## src/rtl/mem_port_arbiter_if.sv

```systemverilog
// Bus bundle between the IF/LS requesters, the arbiter and the data memory port.
// The slave modport is the arbiter's view; master is the requester/memory side.
interface mem_port_arbiter_if;
   logic        if_req;
   logic [31:0] if_addr;
   logic        if_gnt;
   logic        if_rvalid;
   logic [31:0] if_rdata;

   logic        ls_req;
   logic        ls_we;
   logic [31:0] ls_addr;
   logic [31:0] ls_wdata;
   logic [3:0]  ls_wmask;
   logic        ls_gnt;
   logic        ls_rvalid;
   logic [31:0] ls_rdata;

   logic        mem_en;
   logic [31:0] mem_addr;
   logic [31:0] mem_wdata;
   logic [3:0]  mem_wmask;
   logic [31:0] mem_rdata;
   logic        busy;

   modport slave (
      input  if_req, if_addr,
      output if_gnt, if_rvalid, if_rdata,
      input  ls_req, ls_we, ls_addr, ls_wdata, ls_wmask,
      output ls_gnt, ls_rvalid, ls_rdata,
      output mem_en, mem_addr, mem_wdata, mem_wmask,
      input  mem_rdata,
      output busy
   );

   modport master (
      output if_req, if_addr,
      input  if_gnt, if_rvalid, if_rdata,
      output ls_req, ls_we, ls_addr, ls_wdata, ls_wmask,
      input  ls_gnt, ls_rvalid, ls_rdata,
      input  mem_en, mem_addr, mem_wdata, mem_wmask,
      output mem_rdata,
      input  busy
   );
endinterface

```

## src/rtl/mem_port_arbiter.sv

```systemverilog
// Two-requester arbiter for the single data memory port: LS has priority, but IF
// is forced through after MAX_LS_STREAK consecutive LS grants while IF waits.
module mem_port_arbiter #(
   parameter int MEM_LATENCY   = 1,
   parameter int MAX_LS_STREAK = 4
) (
   input  logic               clk,
   input  logic               reset,
   mem_port_arbiter_if.slave  bus
);

   localparam int STK_W = $clog2(MAX_LS_STREAK + 1);
   localparam logic [STK_W-1:0] STK_MAX = STK_W'(MAX_LS_STREAK);
   localparam logic [2:0]       LAT     = 3'(MEM_LATENCY);

   typedef enum logic {S_IDLE, S_WAIT} state_t;

   state_t           r_state, w_state_nxt;
   logic [2:0]       r_cnt, w_cnt_nxt;
   logic [STK_W-1:0] r_streak, w_streak_nxt;
   logic             r_owner_ls;
   logic             r_we;
   logic [31:0]      r_mem_addr;
   logic [31:0]      r_if_rdata;
   logic [31:0]      r_ls_rdata;

   logic             w_gnt_if, w_gnt_ls, w_gnt_any, w_fire;
   logic             w_if_fire, w_ls_fire, w_store_gnt;
   logic [31:0]      w_addr, w_ls_rdata;

   always_comb begin
      w_state_nxt  = r_state;
      w_cnt_nxt    = r_cnt;
      w_streak_nxt = r_streak;
      w_gnt_if     = 1'b0;
      w_gnt_ls     = 1'b0;
      w_fire       = 1'b0;
      if (!reset) begin
         case (r_state)
            S_IDLE: begin
               if (bus.ls_req && (!bus.if_req || r_streak != STK_MAX))
                  w_gnt_ls = 1'b1;
               else if (bus.if_req)
                  w_gnt_if = 1'b1;
               if (w_gnt_if || w_gnt_ls) begin
                  w_state_nxt = S_WAIT;
                  w_cnt_nxt   = LAT;
               end
               // An LS grant with IF waiting can only happen below the cap, so +1 never overshoots.
               if (w_gnt_ls)
                  w_streak_nxt = bus.if_req ? r_streak + 1'b1 : '0;
               else if (w_gnt_if)
                  w_streak_nxt = '0;
            end
            S_WAIT: begin
               w_cnt_nxt = r_cnt - 1'b1;
               if (r_cnt == 3'd1) begin
                  w_fire      = 1'b1;
                  w_state_nxt = S_IDLE;
               end
            end
            default: w_state_nxt = S_IDLE;
         endcase
      end
   end

   assign w_gnt_any   = w_gnt_if | w_gnt_ls;
   assign w_store_gnt = w_gnt_ls & bus.ls_we;
   assign w_addr      = w_gnt_ls ? (bus.ls_addr & 32'hFFFF_FFFC)
                                 : (bus.if_addr & 32'hFFFF_FFFC);
   assign w_if_fire   = w_fire & ~r_owner_ls;
   assign w_ls_fire   = w_fire &  r_owner_ls;
   assign w_ls_rdata  = r_we ? 32'h0 : bus.mem_rdata;

   always_ff @(posedge clk) begin
      if (reset) begin
         r_state    <= S_IDLE;
         r_cnt      <= 3'd0;
         r_streak   <= '0;
         r_owner_ls <= 1'b0;
         r_we       <= 1'b0;
         r_mem_addr <= 32'h0;
         r_if_rdata <= 32'h0;
         r_ls_rdata <= 32'h0;
      end else begin
         r_state  <= w_state_nxt;
         r_cnt    <= w_cnt_nxt;
         r_streak <= w_streak_nxt;
         if (w_gnt_any) begin
            r_owner_ls <= w_gnt_ls;
            r_we       <= w_store_gnt;
            r_mem_addr <= w_addr;
         end
         if (w_if_fire) r_if_rdata <= bus.mem_rdata;
         if (w_ls_fire) r_ls_rdata <= w_ls_rdata;
      end
   end

   assign bus.if_gnt    = w_gnt_if;
   assign bus.ls_gnt    = w_gnt_ls;
   assign bus.if_rvalid = w_if_fire;
   assign bus.ls_rvalid = w_ls_fire;
   // Read data is visible in the pulse cycle itself, then held from the register.
   assign bus.if_rdata  = w_if_fire ? bus.mem_rdata : r_if_rdata;
   assign bus.ls_rdata  = w_ls_fire ? w_ls_rdata : r_ls_rdata;
   assign bus.mem_en    = w_gnt_any;
   assign bus.mem_addr  = w_gnt_any ? w_addr : r_mem_addr;
   assign bus.mem_wdata = w_store_gnt ? bus.ls_wdata : 32'h0;
   assign bus.mem_wmask = w_store_gnt ? bus.ls_wmask : 4'h0;
   assign bus.busy      = (r_state == S_WAIT) && !reset;

endmodule
```

## src/flat_wrapper.sv

```systemverilog
// flat-port wrapper written by rule: the top's interface ports become plain ports
module mem_port_arbiter_flat 
#(
   parameter int MEM_LATENCY   = 1,
   parameter int MAX_LS_STREAK = 4
)
  (clk, reset, bus_if_req, bus_if_addr, bus_if_gnt, bus_if_rvalid, bus_if_rdata, bus_ls_req, bus_ls_we, bus_ls_addr, bus_ls_wdata, bus_ls_wmask, bus_ls_gnt, bus_ls_rvalid, bus_ls_rdata, bus_mem_en, bus_mem_addr, bus_mem_wdata, bus_mem_wmask, bus_mem_rdata, bus_busy);
  mem_port_arbiter_if bus_i ();
  input  logic clk;
  input  logic reset;
  input wire logic [$bits(bus_i.if_req)-1:0] bus_if_req;
  input wire logic [$bits(bus_i.if_addr)-1:0] bus_if_addr;
  output wire logic [$bits(bus_i.if_gnt)-1:0] bus_if_gnt;
  output wire logic [$bits(bus_i.if_rvalid)-1:0] bus_if_rvalid;
  output wire logic [$bits(bus_i.if_rdata)-1:0] bus_if_rdata;
  input wire logic [$bits(bus_i.ls_req)-1:0] bus_ls_req;
  input wire logic [$bits(bus_i.ls_we)-1:0] bus_ls_we;
  input wire logic [$bits(bus_i.ls_addr)-1:0] bus_ls_addr;
  input wire logic [$bits(bus_i.ls_wdata)-1:0] bus_ls_wdata;
  input wire logic [$bits(bus_i.ls_wmask)-1:0] bus_ls_wmask;
  output wire logic [$bits(bus_i.ls_gnt)-1:0] bus_ls_gnt;
  output wire logic [$bits(bus_i.ls_rvalid)-1:0] bus_ls_rvalid;
  output wire logic [$bits(bus_i.ls_rdata)-1:0] bus_ls_rdata;
  output wire logic [$bits(bus_i.mem_en)-1:0] bus_mem_en;
  output wire logic [$bits(bus_i.mem_addr)-1:0] bus_mem_addr;
  output wire logic [$bits(bus_i.mem_wdata)-1:0] bus_mem_wdata;
  output wire logic [$bits(bus_i.mem_wmask)-1:0] bus_mem_wmask;
  input wire logic [$bits(bus_i.mem_rdata)-1:0] bus_mem_rdata;
  output wire logic [$bits(bus_i.busy)-1:0] bus_busy;
  assign bus_i.if_req = bus_if_req;
  assign bus_i.if_addr = bus_if_addr;
  assign bus_if_gnt = bus_i.if_gnt;
  assign bus_if_rvalid = bus_i.if_rvalid;
  assign bus_if_rdata = bus_i.if_rdata;
  assign bus_i.ls_req = bus_ls_req;
  assign bus_i.ls_we = bus_ls_we;
  assign bus_i.ls_addr = bus_ls_addr;
  assign bus_i.ls_wdata = bus_ls_wdata;
  assign bus_i.ls_wmask = bus_ls_wmask;
  assign bus_ls_gnt = bus_i.ls_gnt;
  assign bus_ls_rvalid = bus_i.ls_rvalid;
  assign bus_ls_rdata = bus_i.ls_rdata;
  assign bus_mem_en = bus_i.mem_en;
  assign bus_mem_addr = bus_i.mem_addr;
  assign bus_mem_wdata = bus_i.mem_wdata;
  assign bus_mem_wmask = bus_i.mem_wmask;
  assign bus_i.mem_rdata = bus_mem_rdata;
  assign bus_busy = bus_i.busy;
  mem_port_arbiter #(.MEM_LATENCY(MEM_LATENCY), .MAX_LS_STREAK(MAX_LS_STREAK)) u_core (.clk(clk), .reset(reset), .bus(bus_i));
endmodule
```

## config.mk

```make
export PLATFORM = asap7
export DESIGN_NAME = mem_port_arbiter_flat
export DESIGN_NICKNAME = d
export VERILOG_FILES = /design/src/rtl/mem_port_arbiter_if.sv /design/src/rtl/mem_port_arbiter.sv /design/src/flat_wrapper.sv
export SDC_FILE = /design/constraint.sdc
export NUM_CORES = 1
export LEC_CHECK = 0
export BUFFER_PORTS_ARGS = -buffer_cell BUFx2_ASAP7_75t_R
export CORE_MARGIN = 2
export CORE_UTILIZATION = 53
export CORNER = TC
export DETAILED_ROUTE_END_ITERATION = 8
export HOLD_SLACK_MARGIN = 6.0
export MAX_ROUTING_LAYER = M5
export PLACE_DENSITY = 0.91
export SYNTH_ARGS = -nofsm -noshare
export SYNTH_HDL_FRONTEND = slang
export SYNTH_SLANG_ARGS = --single-unit
```

## constraint.sdc

```tcl
# times in ps, capacitances in fF
create_clock -name clk -period 730 [get_ports clk]
set_input_delay 73 -clock clk [delete_from_list [all_inputs] [get_ports clk]]
set_output_delay 73 -clock clk [all_outputs]
set_load 5 [all_outputs]
```

==> impl_metrics.toml, run 1 <==
[hold_path]
min_path_type = "primary input to flip-flop"
holdPathEnd = "u_core.r_state$_SDFF_PP0_"
worstHoldStart = "reset"
holdPathStages = 2

[grt]
grt_pass1_vias = 6104
grt.total_usage_pct = 12.14
grt_overflow_total = 0
grt_max_degree = 78
grt_first_pass_wirelength_um = 3169

[logic_synthesis]
synth_comb_area_leader = "simple AND/OR/NAND/NOR gates"
synthXorXnorAreaFrac_pct = 0.4004
synthAdderAreaFrac_pct = 0
ys_seq_area_share_pct = 38.22
netlist-cell-type-count = 28
syn_avg_cell_area_um2 = 0.1234
synth_area_um2 = 80.12
yosys_warnings = 1
synth-simple-area-share_pct = 44.66
synth-seq-cells = 105
synth_cells = 649
synth_fp_nets = 786
synth-compound-area-share_pct = 10.45

[worst_setup_path]
critPathRequiredTime_ps = 657
worst_ep_arrival_time_ps = 472
reg2reg_slack_ps = 338
critPathCaptureType = "output pin"
startpoint_type = "flip-flop"
worst-path-max-fanout = 39
crit_type = "flip-flop to output pin"
r2r_start = "u_core.r_state$_SDFF_PP0_"
rr_worst_depth = 5
r2r-end = "u_core.r_mem_addr[26]$_SDFF_PP0_"

[drt]
drc = 0
antenna_left = 0
avgRoutedWirePerCell_um = 2.184
drt-initial-drc-count = 167
drtPass1Iterations = 4
vias = 6555
drt-total-wl_um = 2138
via_per_inst = 6.696

[timing]
fin_ws_ps = 185.4
fin_crit_sh_pct = 74.60
hold_viol = 0
rsz0062_at_grt = "false"
drv_slew = 0
worst_pin_slew_ps = 261.7
holdWs_ps = 20.42
relSlewSlack_pct = 18.21
setup_tns_ps = 0
fmaxAchievable_mhz = 1836
fin_skew_ps = 6.392
setup_violations = 0
min_period_ps = 544.6

[clock_network]
cts_resized = 0
cts_max_level = 3
cts-buffers-inserted = 9
cts_root_buffer = "BUFx4"
cts_setup_buffers = 0
cts_sinks = 105
clk_latency_ps = 68
path_clk_slew_ps = 28
cts_buffer_depth = 2
cts_tree = "done"
cts-hold-fix-buffers = 0

[place]
place_area_um2 = 98.33
place_inst = 963
place_congestion = 0.6135
portBuffers = 270
dp_slack_ps = 255.2
dpl.hpwl_um = 1676

[cells_and_area]
final_common_cell = "BUFx2"
fill_cells = 772
stdcell_count = 979
nNetsFinal = 1023
antenna_cells = 0
areaGrowthSynthToFinish_pct = 25.35
design_area_um2 = 100.4
drive_gt1_share_pct = 56.45
final_cell_mix = "270 x BUFx2, 105 x DFFHQNx1, 71 x AND2x2, 68 x NOR2x1"

[floorplanning]
core_um2 = 145.0
rows = 44
die-area_um2 = 265.5
die_w_um = 16.29
io-pin-count = 275
die_y_um = 16.29
initial_core_util_pct = 55.26

[outcome]
status = "finished clean"

[pwr]
ir_drop_mv = 1.354
power_per_cell_area_nw_per_um2 = 3780
leakagePower_nw = 103.4

[flow_run]
maxCapViolations = 0
==> flip-flops by register name (all words and copies together) (netlist names) <==
register / flops
u_core.r_owner_ls: 1
u_core.r_mem_addr: 32
u_core.r_cnt: 3
u_core.r_streak: 3
u_core.r_we: 1
u_core.r_if_rdata: 32
u_core.r_ls_rdata: 32
u_core.r_state: 1
==> cell type report <==
cell class / instances / area (um2) / share of cell area (%)
multi-input combinational: 482 / 44.47 / 44.28
sequential: 105 / 30.62 / 30.49
timing repair buffer: 273 / 19.95 / 19.86
tap: 88 / 2.566 / 2.555
clock buffer: 12 / 1.443 / 1.437
inverter: 15 / 0.7290 / 0.7259
clock inverter: 4 / 0.6561 / 0.6533
==> worst max-delay path, cell delays in order, from the launching register on <==
cell	delay (ps)
DFFHQNx1	88
INVx1	32
OR3x1	97
BUFx3	84
OR3x1	45
AND3x1	20
BUFx2	27
==> power breakdown <==
| part | internal (mW) | switching [mW] | total (mW) |
|---|---|---|---|
| Sequential | 0.179 | 0.00453 | 0.183 |
| Clock | 0.0406 | 0.0605 | 0.101 |
| Combinational | 0.0417 | 0.0535 | 0.0952 |
| Total | 0.261 | 0.119 | 0.380 |
==> metrics by stage <==
stage,utilization [%],power (mW)
final,69.27,0.3796
after global routing,69.27,0.3896
after CTS,69.27,0.3816
after detailed placement,67.82,0.2864
after global placement,67.82,0.2859
after floorplan,-,0.2585
==> cells by family (layout without fill, tap and decap cells) <==
family          count (synthesis)  after routing
compound gates                 78             78
buf+inv                        62            304
flops                         105            105
xor+xnor                        2              2
simple gates                  402            402
==> Yosys cell counts (all sizes together) <==
library cell | number | share of area (%)
XNOR2 | 2 | 0.40
OA211 | 4 | 0.58
OR2 | 64 | 7.0
NOR2 | 69 | 7.6
AND2 | 71 | 7.8
DFFHQN | 105 | 38
AO21 | 1 | 0.11
AND3 | 67 | 7.3
AO31 | 1 | 0.29
OR5 | 1 | 0.15
OA21 | 67 | 8.5
OR3 | 61 | 6.7
OA31 | 1 | 0.27
OR4 | 2 | 0.25
AOI211 | 1 | 0.22
AND5 | 1 | 0.15
BUF | 47 | 5.4
OAI21 | 1 | 0.15
INV | 15 | 0.89
AND4 | 32 | 4.1
NAND2 | 34 | 3.7
AO32 | 2 | 0.29
==> layer usage <==
metal  wire, um  global-route usage [%]  share of wire, %  up-vias
M2          764                   19.51                36     3275
M4          316                   5.626                15      148
M6            0                       -                 0        0
M5          209                   5.576               9.8        0
M7            0                       -                 0        -
M3          847                   15.69                40      479
M1            -                       -                 -     2653
==> how the worst max path moves through the flow <==
stage	startpoint	end	depth (start not counted)
2_1_floorplan	bus_if_req	bus_mem_addr[10]	7
3_3_place_gp	bus_if_req	bus_mem_wdata[26]	6
3_5_place_dp	bus_if_req	bus_mem_wdata[26]	6
4_1_cts	u_core.r_state$_SDFF_PP0_	bus_mem_addr[26]	6
5_1_grt	u_core.r_state$_SDFF_PP0_	bus_mem_addr[26]	6
6_report	u_core.r_state$_SDFF_PP0_	bus_mem_addr[26]	6
(Power assumes the default switching activity.)
==> inputs of run 2 (changes only) <==
Settings changed: ABC_AREA set to 1, CORE_UTILIZATION 53 to 46, PLACE_DENSITY 0.91 to 0.83.
Clock period 730 ps to 440 ps, I/O delays scaled along.
==> impl_metrics.toml, run 2 <==
[hold_path]
worstHoldStart = "bus_if_addr[7]"
holdPathEnd = "u_core.r_mem_addr[7]$_SDFF_PP0_"
holdPathStages = 5
min_path_type = "primary input to flip-flop"

[timing]
fin_ws_ps = 12.64
fmaxAchievable_mhz = 2340
hold_viol = 0
rsz0062_at_grt = "false"
setup_violations = 0
fin_skew_ps = 4.724
setup_tns_ps = 0
drv_slew = 0
fin_crit_sh_pct = 97.13
min_period_ps = 427.4
worst_pin_slew_ps = 266.3
relSlewSlack_pct = 16.78

[clock_network]
path_clk_slew_ps = 32
cts_max_level = 3
cts_sinks = 105
cts_root_buffer = "BUFx4"
cts_buffer_depth = 2
cts_setup_buffers = 0
cts_tree = "done"
cts-buffers-inserted = 9
clk_latency_ps = 67

[logic_synthesis]
yosys.area.top_type_share_pct = 34.91
synth_cells = 728
ys_seq_area_share_pct = 34.91
synth-seq-cells = 105
async_flop_share_pct = 0
netlist-cell-type-count = 22
yosys_warnings = 1
synth_fp_nets = 865
synth_most_common_cell = "NAND2x1"
synth_area_um2 = 87.70
synthTopCellsByArea = "DFFHQNx1 35%, AOI21x1 17%, NAND2x1 16%"
synthTopCellsByCount = "163 x NAND2x1, 125 x AOI21x1, 105 x DFFHQNx1"
dominantRegCellSynth = "DFFHQNx1"
yosys.area.top_type = "DFFHQNx1"
syn_avg_cell_area_um2 = 0.1205

[floorplanning]
die_w_um = 17.81
rows = 50
die_y_um = 17.81
core_um2 = 185.2
die-area_um2 = 317.1
initial_core_util_pct = 47.36
io-pin-count = 275

[worst_setup_path]
worst_ep_arrival_time_ps = 383
critPathRequiredTime_ps = 396
critPathCaptureType = "output pin"
crit_type = "flip-flop to output pin"
worst-path-max-fanout = 64
rr_worst_depth = 6
slowest_stage = "DFFHQNx1"
reg2reg_slack_ps = 143
critPathMaxStageDelay_ps = 69
r2r-end = "u_core.r_if_rdata[12]$_SDFF_PP0_"
startpoint_type = "flip-flop"
cp_cell_sequence = "INVx2, AND4x1, BUFx4f, AO21x1, NAND2x1, BUFx2"
r2r_start = "u_core.r_state$_SDFF_PP0_"

[drt]
avgRoutedWirePerCell_um = 2.112
drt-total-wl_um = 2395
drtPass1Iterations = 4
drc = 0
via_per_inst = 6.618
vias = 7505
antenna_left = 0
drt-initial-drc-count = 181

[cells_and_area]
reg.largest.list = "u_core.r_if_rdata (32), u_core.r_ls_rdata (32), u_core.r_mem_addr (32)"
final_cell_mix = "330 x BUFx2, 163 x NAND2x1, 125 x AOI21x1, 105 x DFFHQNx1, 98 x AO21x1"
antenna_cells = 0
areaGrowthSynthToFinish_pct = 29.66
final_common_cell = "BUFx2"
nNetsFinal = 1166
drive_gt1_share_pct = 39.56
stdcell_count = 1134

[place]
place_inst = 1057
place_congestion = 0.6195
dp_slack_ps = 87.44
dpl.hpwl_um = 1777
portBuffers = 270

[flow_run]
maxCapViolations = 0

[pwr]
power_uw = 663.5
power_per_cell_area_nw_per_um2 = 5835
leakagePower_nw = 104.4
ir_drop_mv = 1.678

[grt]
grt_overflow_total = 0
grt_pass1_vias = 7087
grt_first_pass_wirelength_um = 3678
grt_max_degree = 65
grt.total_usage_pct = 11.57

[outcome]
status = "finished clean"
[run 2: cell count changes after synthesis, moves of 30 or more]
cell / previous run / this run
AND2x2: 71 / 35
AND4x1: 32 / 1
AO21x1: 1 / 98
AOI21x1: 0 / 125
INVx1: 13 / 43
NAND2x1: 34 / 163
NOR2x1: 68 / 16
OA21x2: 67 / 3
OAI21x1: 1 / 31
OR2x2: 64 / 0
OR3x1: 61 / 1
[run 2: what timing repair did]
item | CTS | global route
setup endpoints to repair | 0 | 58
resized for setup | 0 | 4
endpoints found under the hold margin | 61 | 0
hold buffers | 61 | 0
[run 2: power breakdown]
group	internal (mW)	leakage [nW]	total, mW	switching (mW)
Combinational	0.0763	79.1	0.201	0.124
Sequential	0.297	23.2	0.303	0.00535
Clock	0.0606	2.17	0.160	0.0997
[run 2: layout make-up]
type / instances / area, um2
fill: 987 / 71.46
multi-input combinational: 519 / 50.52
clock buffer: 12 / 1.356
timing repair buffer: 347 / 25.76
tap: 100 / 2.916
clock inverter: 4 / 0.4082
inverter: 47 / 2.129
sequential: 105 / 30.62
[run 2: worst max-delay path, delay by kind of cell, from the launching register on]
kind / cells / cell delay (ps)
buf+inv: 3 / 105
flops: 1 / 69
simple gates: 2 / 61
compound gates: 1 / 42
[run 2: worst max-delay path by stage]
stage	start	endpoint	slack (ps)	depth (start not counted)
2_1_floorplan	u_core.r_state$_SDFF_PP0_	bus_mem_addr[20]	155	9
3_3_place_gp	u_core.r_state$_SDFF_PP0_	bus_ls_rdata[25]	90	7
3_5_place_dp	u_core.r_state$_SDFF_PP0_	bus_ls_rdata[25]	87	7
4_1_cts	u_core.r_state$_SDFF_PP0_	bus_ls_rdata[25]	8	7
5_1_grt	u_core.r_state$_SDFF_PP0_	bus_mem_addr[11]	0.08	9
6_report	u_core.r_state$_SDFF_PP0_	bus_if_rdata[7]	13	6
[run 2: per-layer routing]
metal | vias up | track usage [%] | routed length [um]
M7 | - | - | 0
M1 | 2988 | - | -
M6 | 0 | - | 0
M5 | 0 | 4.090 | 166
M2 | 3841 | 18.25 | 855
M4 | 139 | 6.487 | 389
M3 | 537 | 15.33 | 985
[run 2: cell families (layout without fill, tap and decap cells)]
| kind of cell | count (synthesis) | count (layout) | share of synthesized area, % |
|---|---|---|---|
| buffers and inverters | 104 | 410 | 7.614 |
| AO/OA/AOI/OAI | 258 | 258 | 31.02 |
| AND/OR/NAND/NOR | 258 | 258 | 25.90 |
| XOR/XNOR | 3 | 3 | 0.5486 |
| flip-flops | 105 | 105 | 34.91 |
[run 2: metrics by stage]
stage | utilization, % | instance area [um2] | hold slack [ps]
after floorplan | - | 87.70 | 55.04
after global placement | 57.98 | 107.4 | 57.71
after detailed placement | 57.98 | 107.4 | 57.58
after CTS | 61.33 | 113.6 | 7.265
after global routing | 61.41 | 113.7 | 6.518
final | 61.41 | 113.7 | 9.889
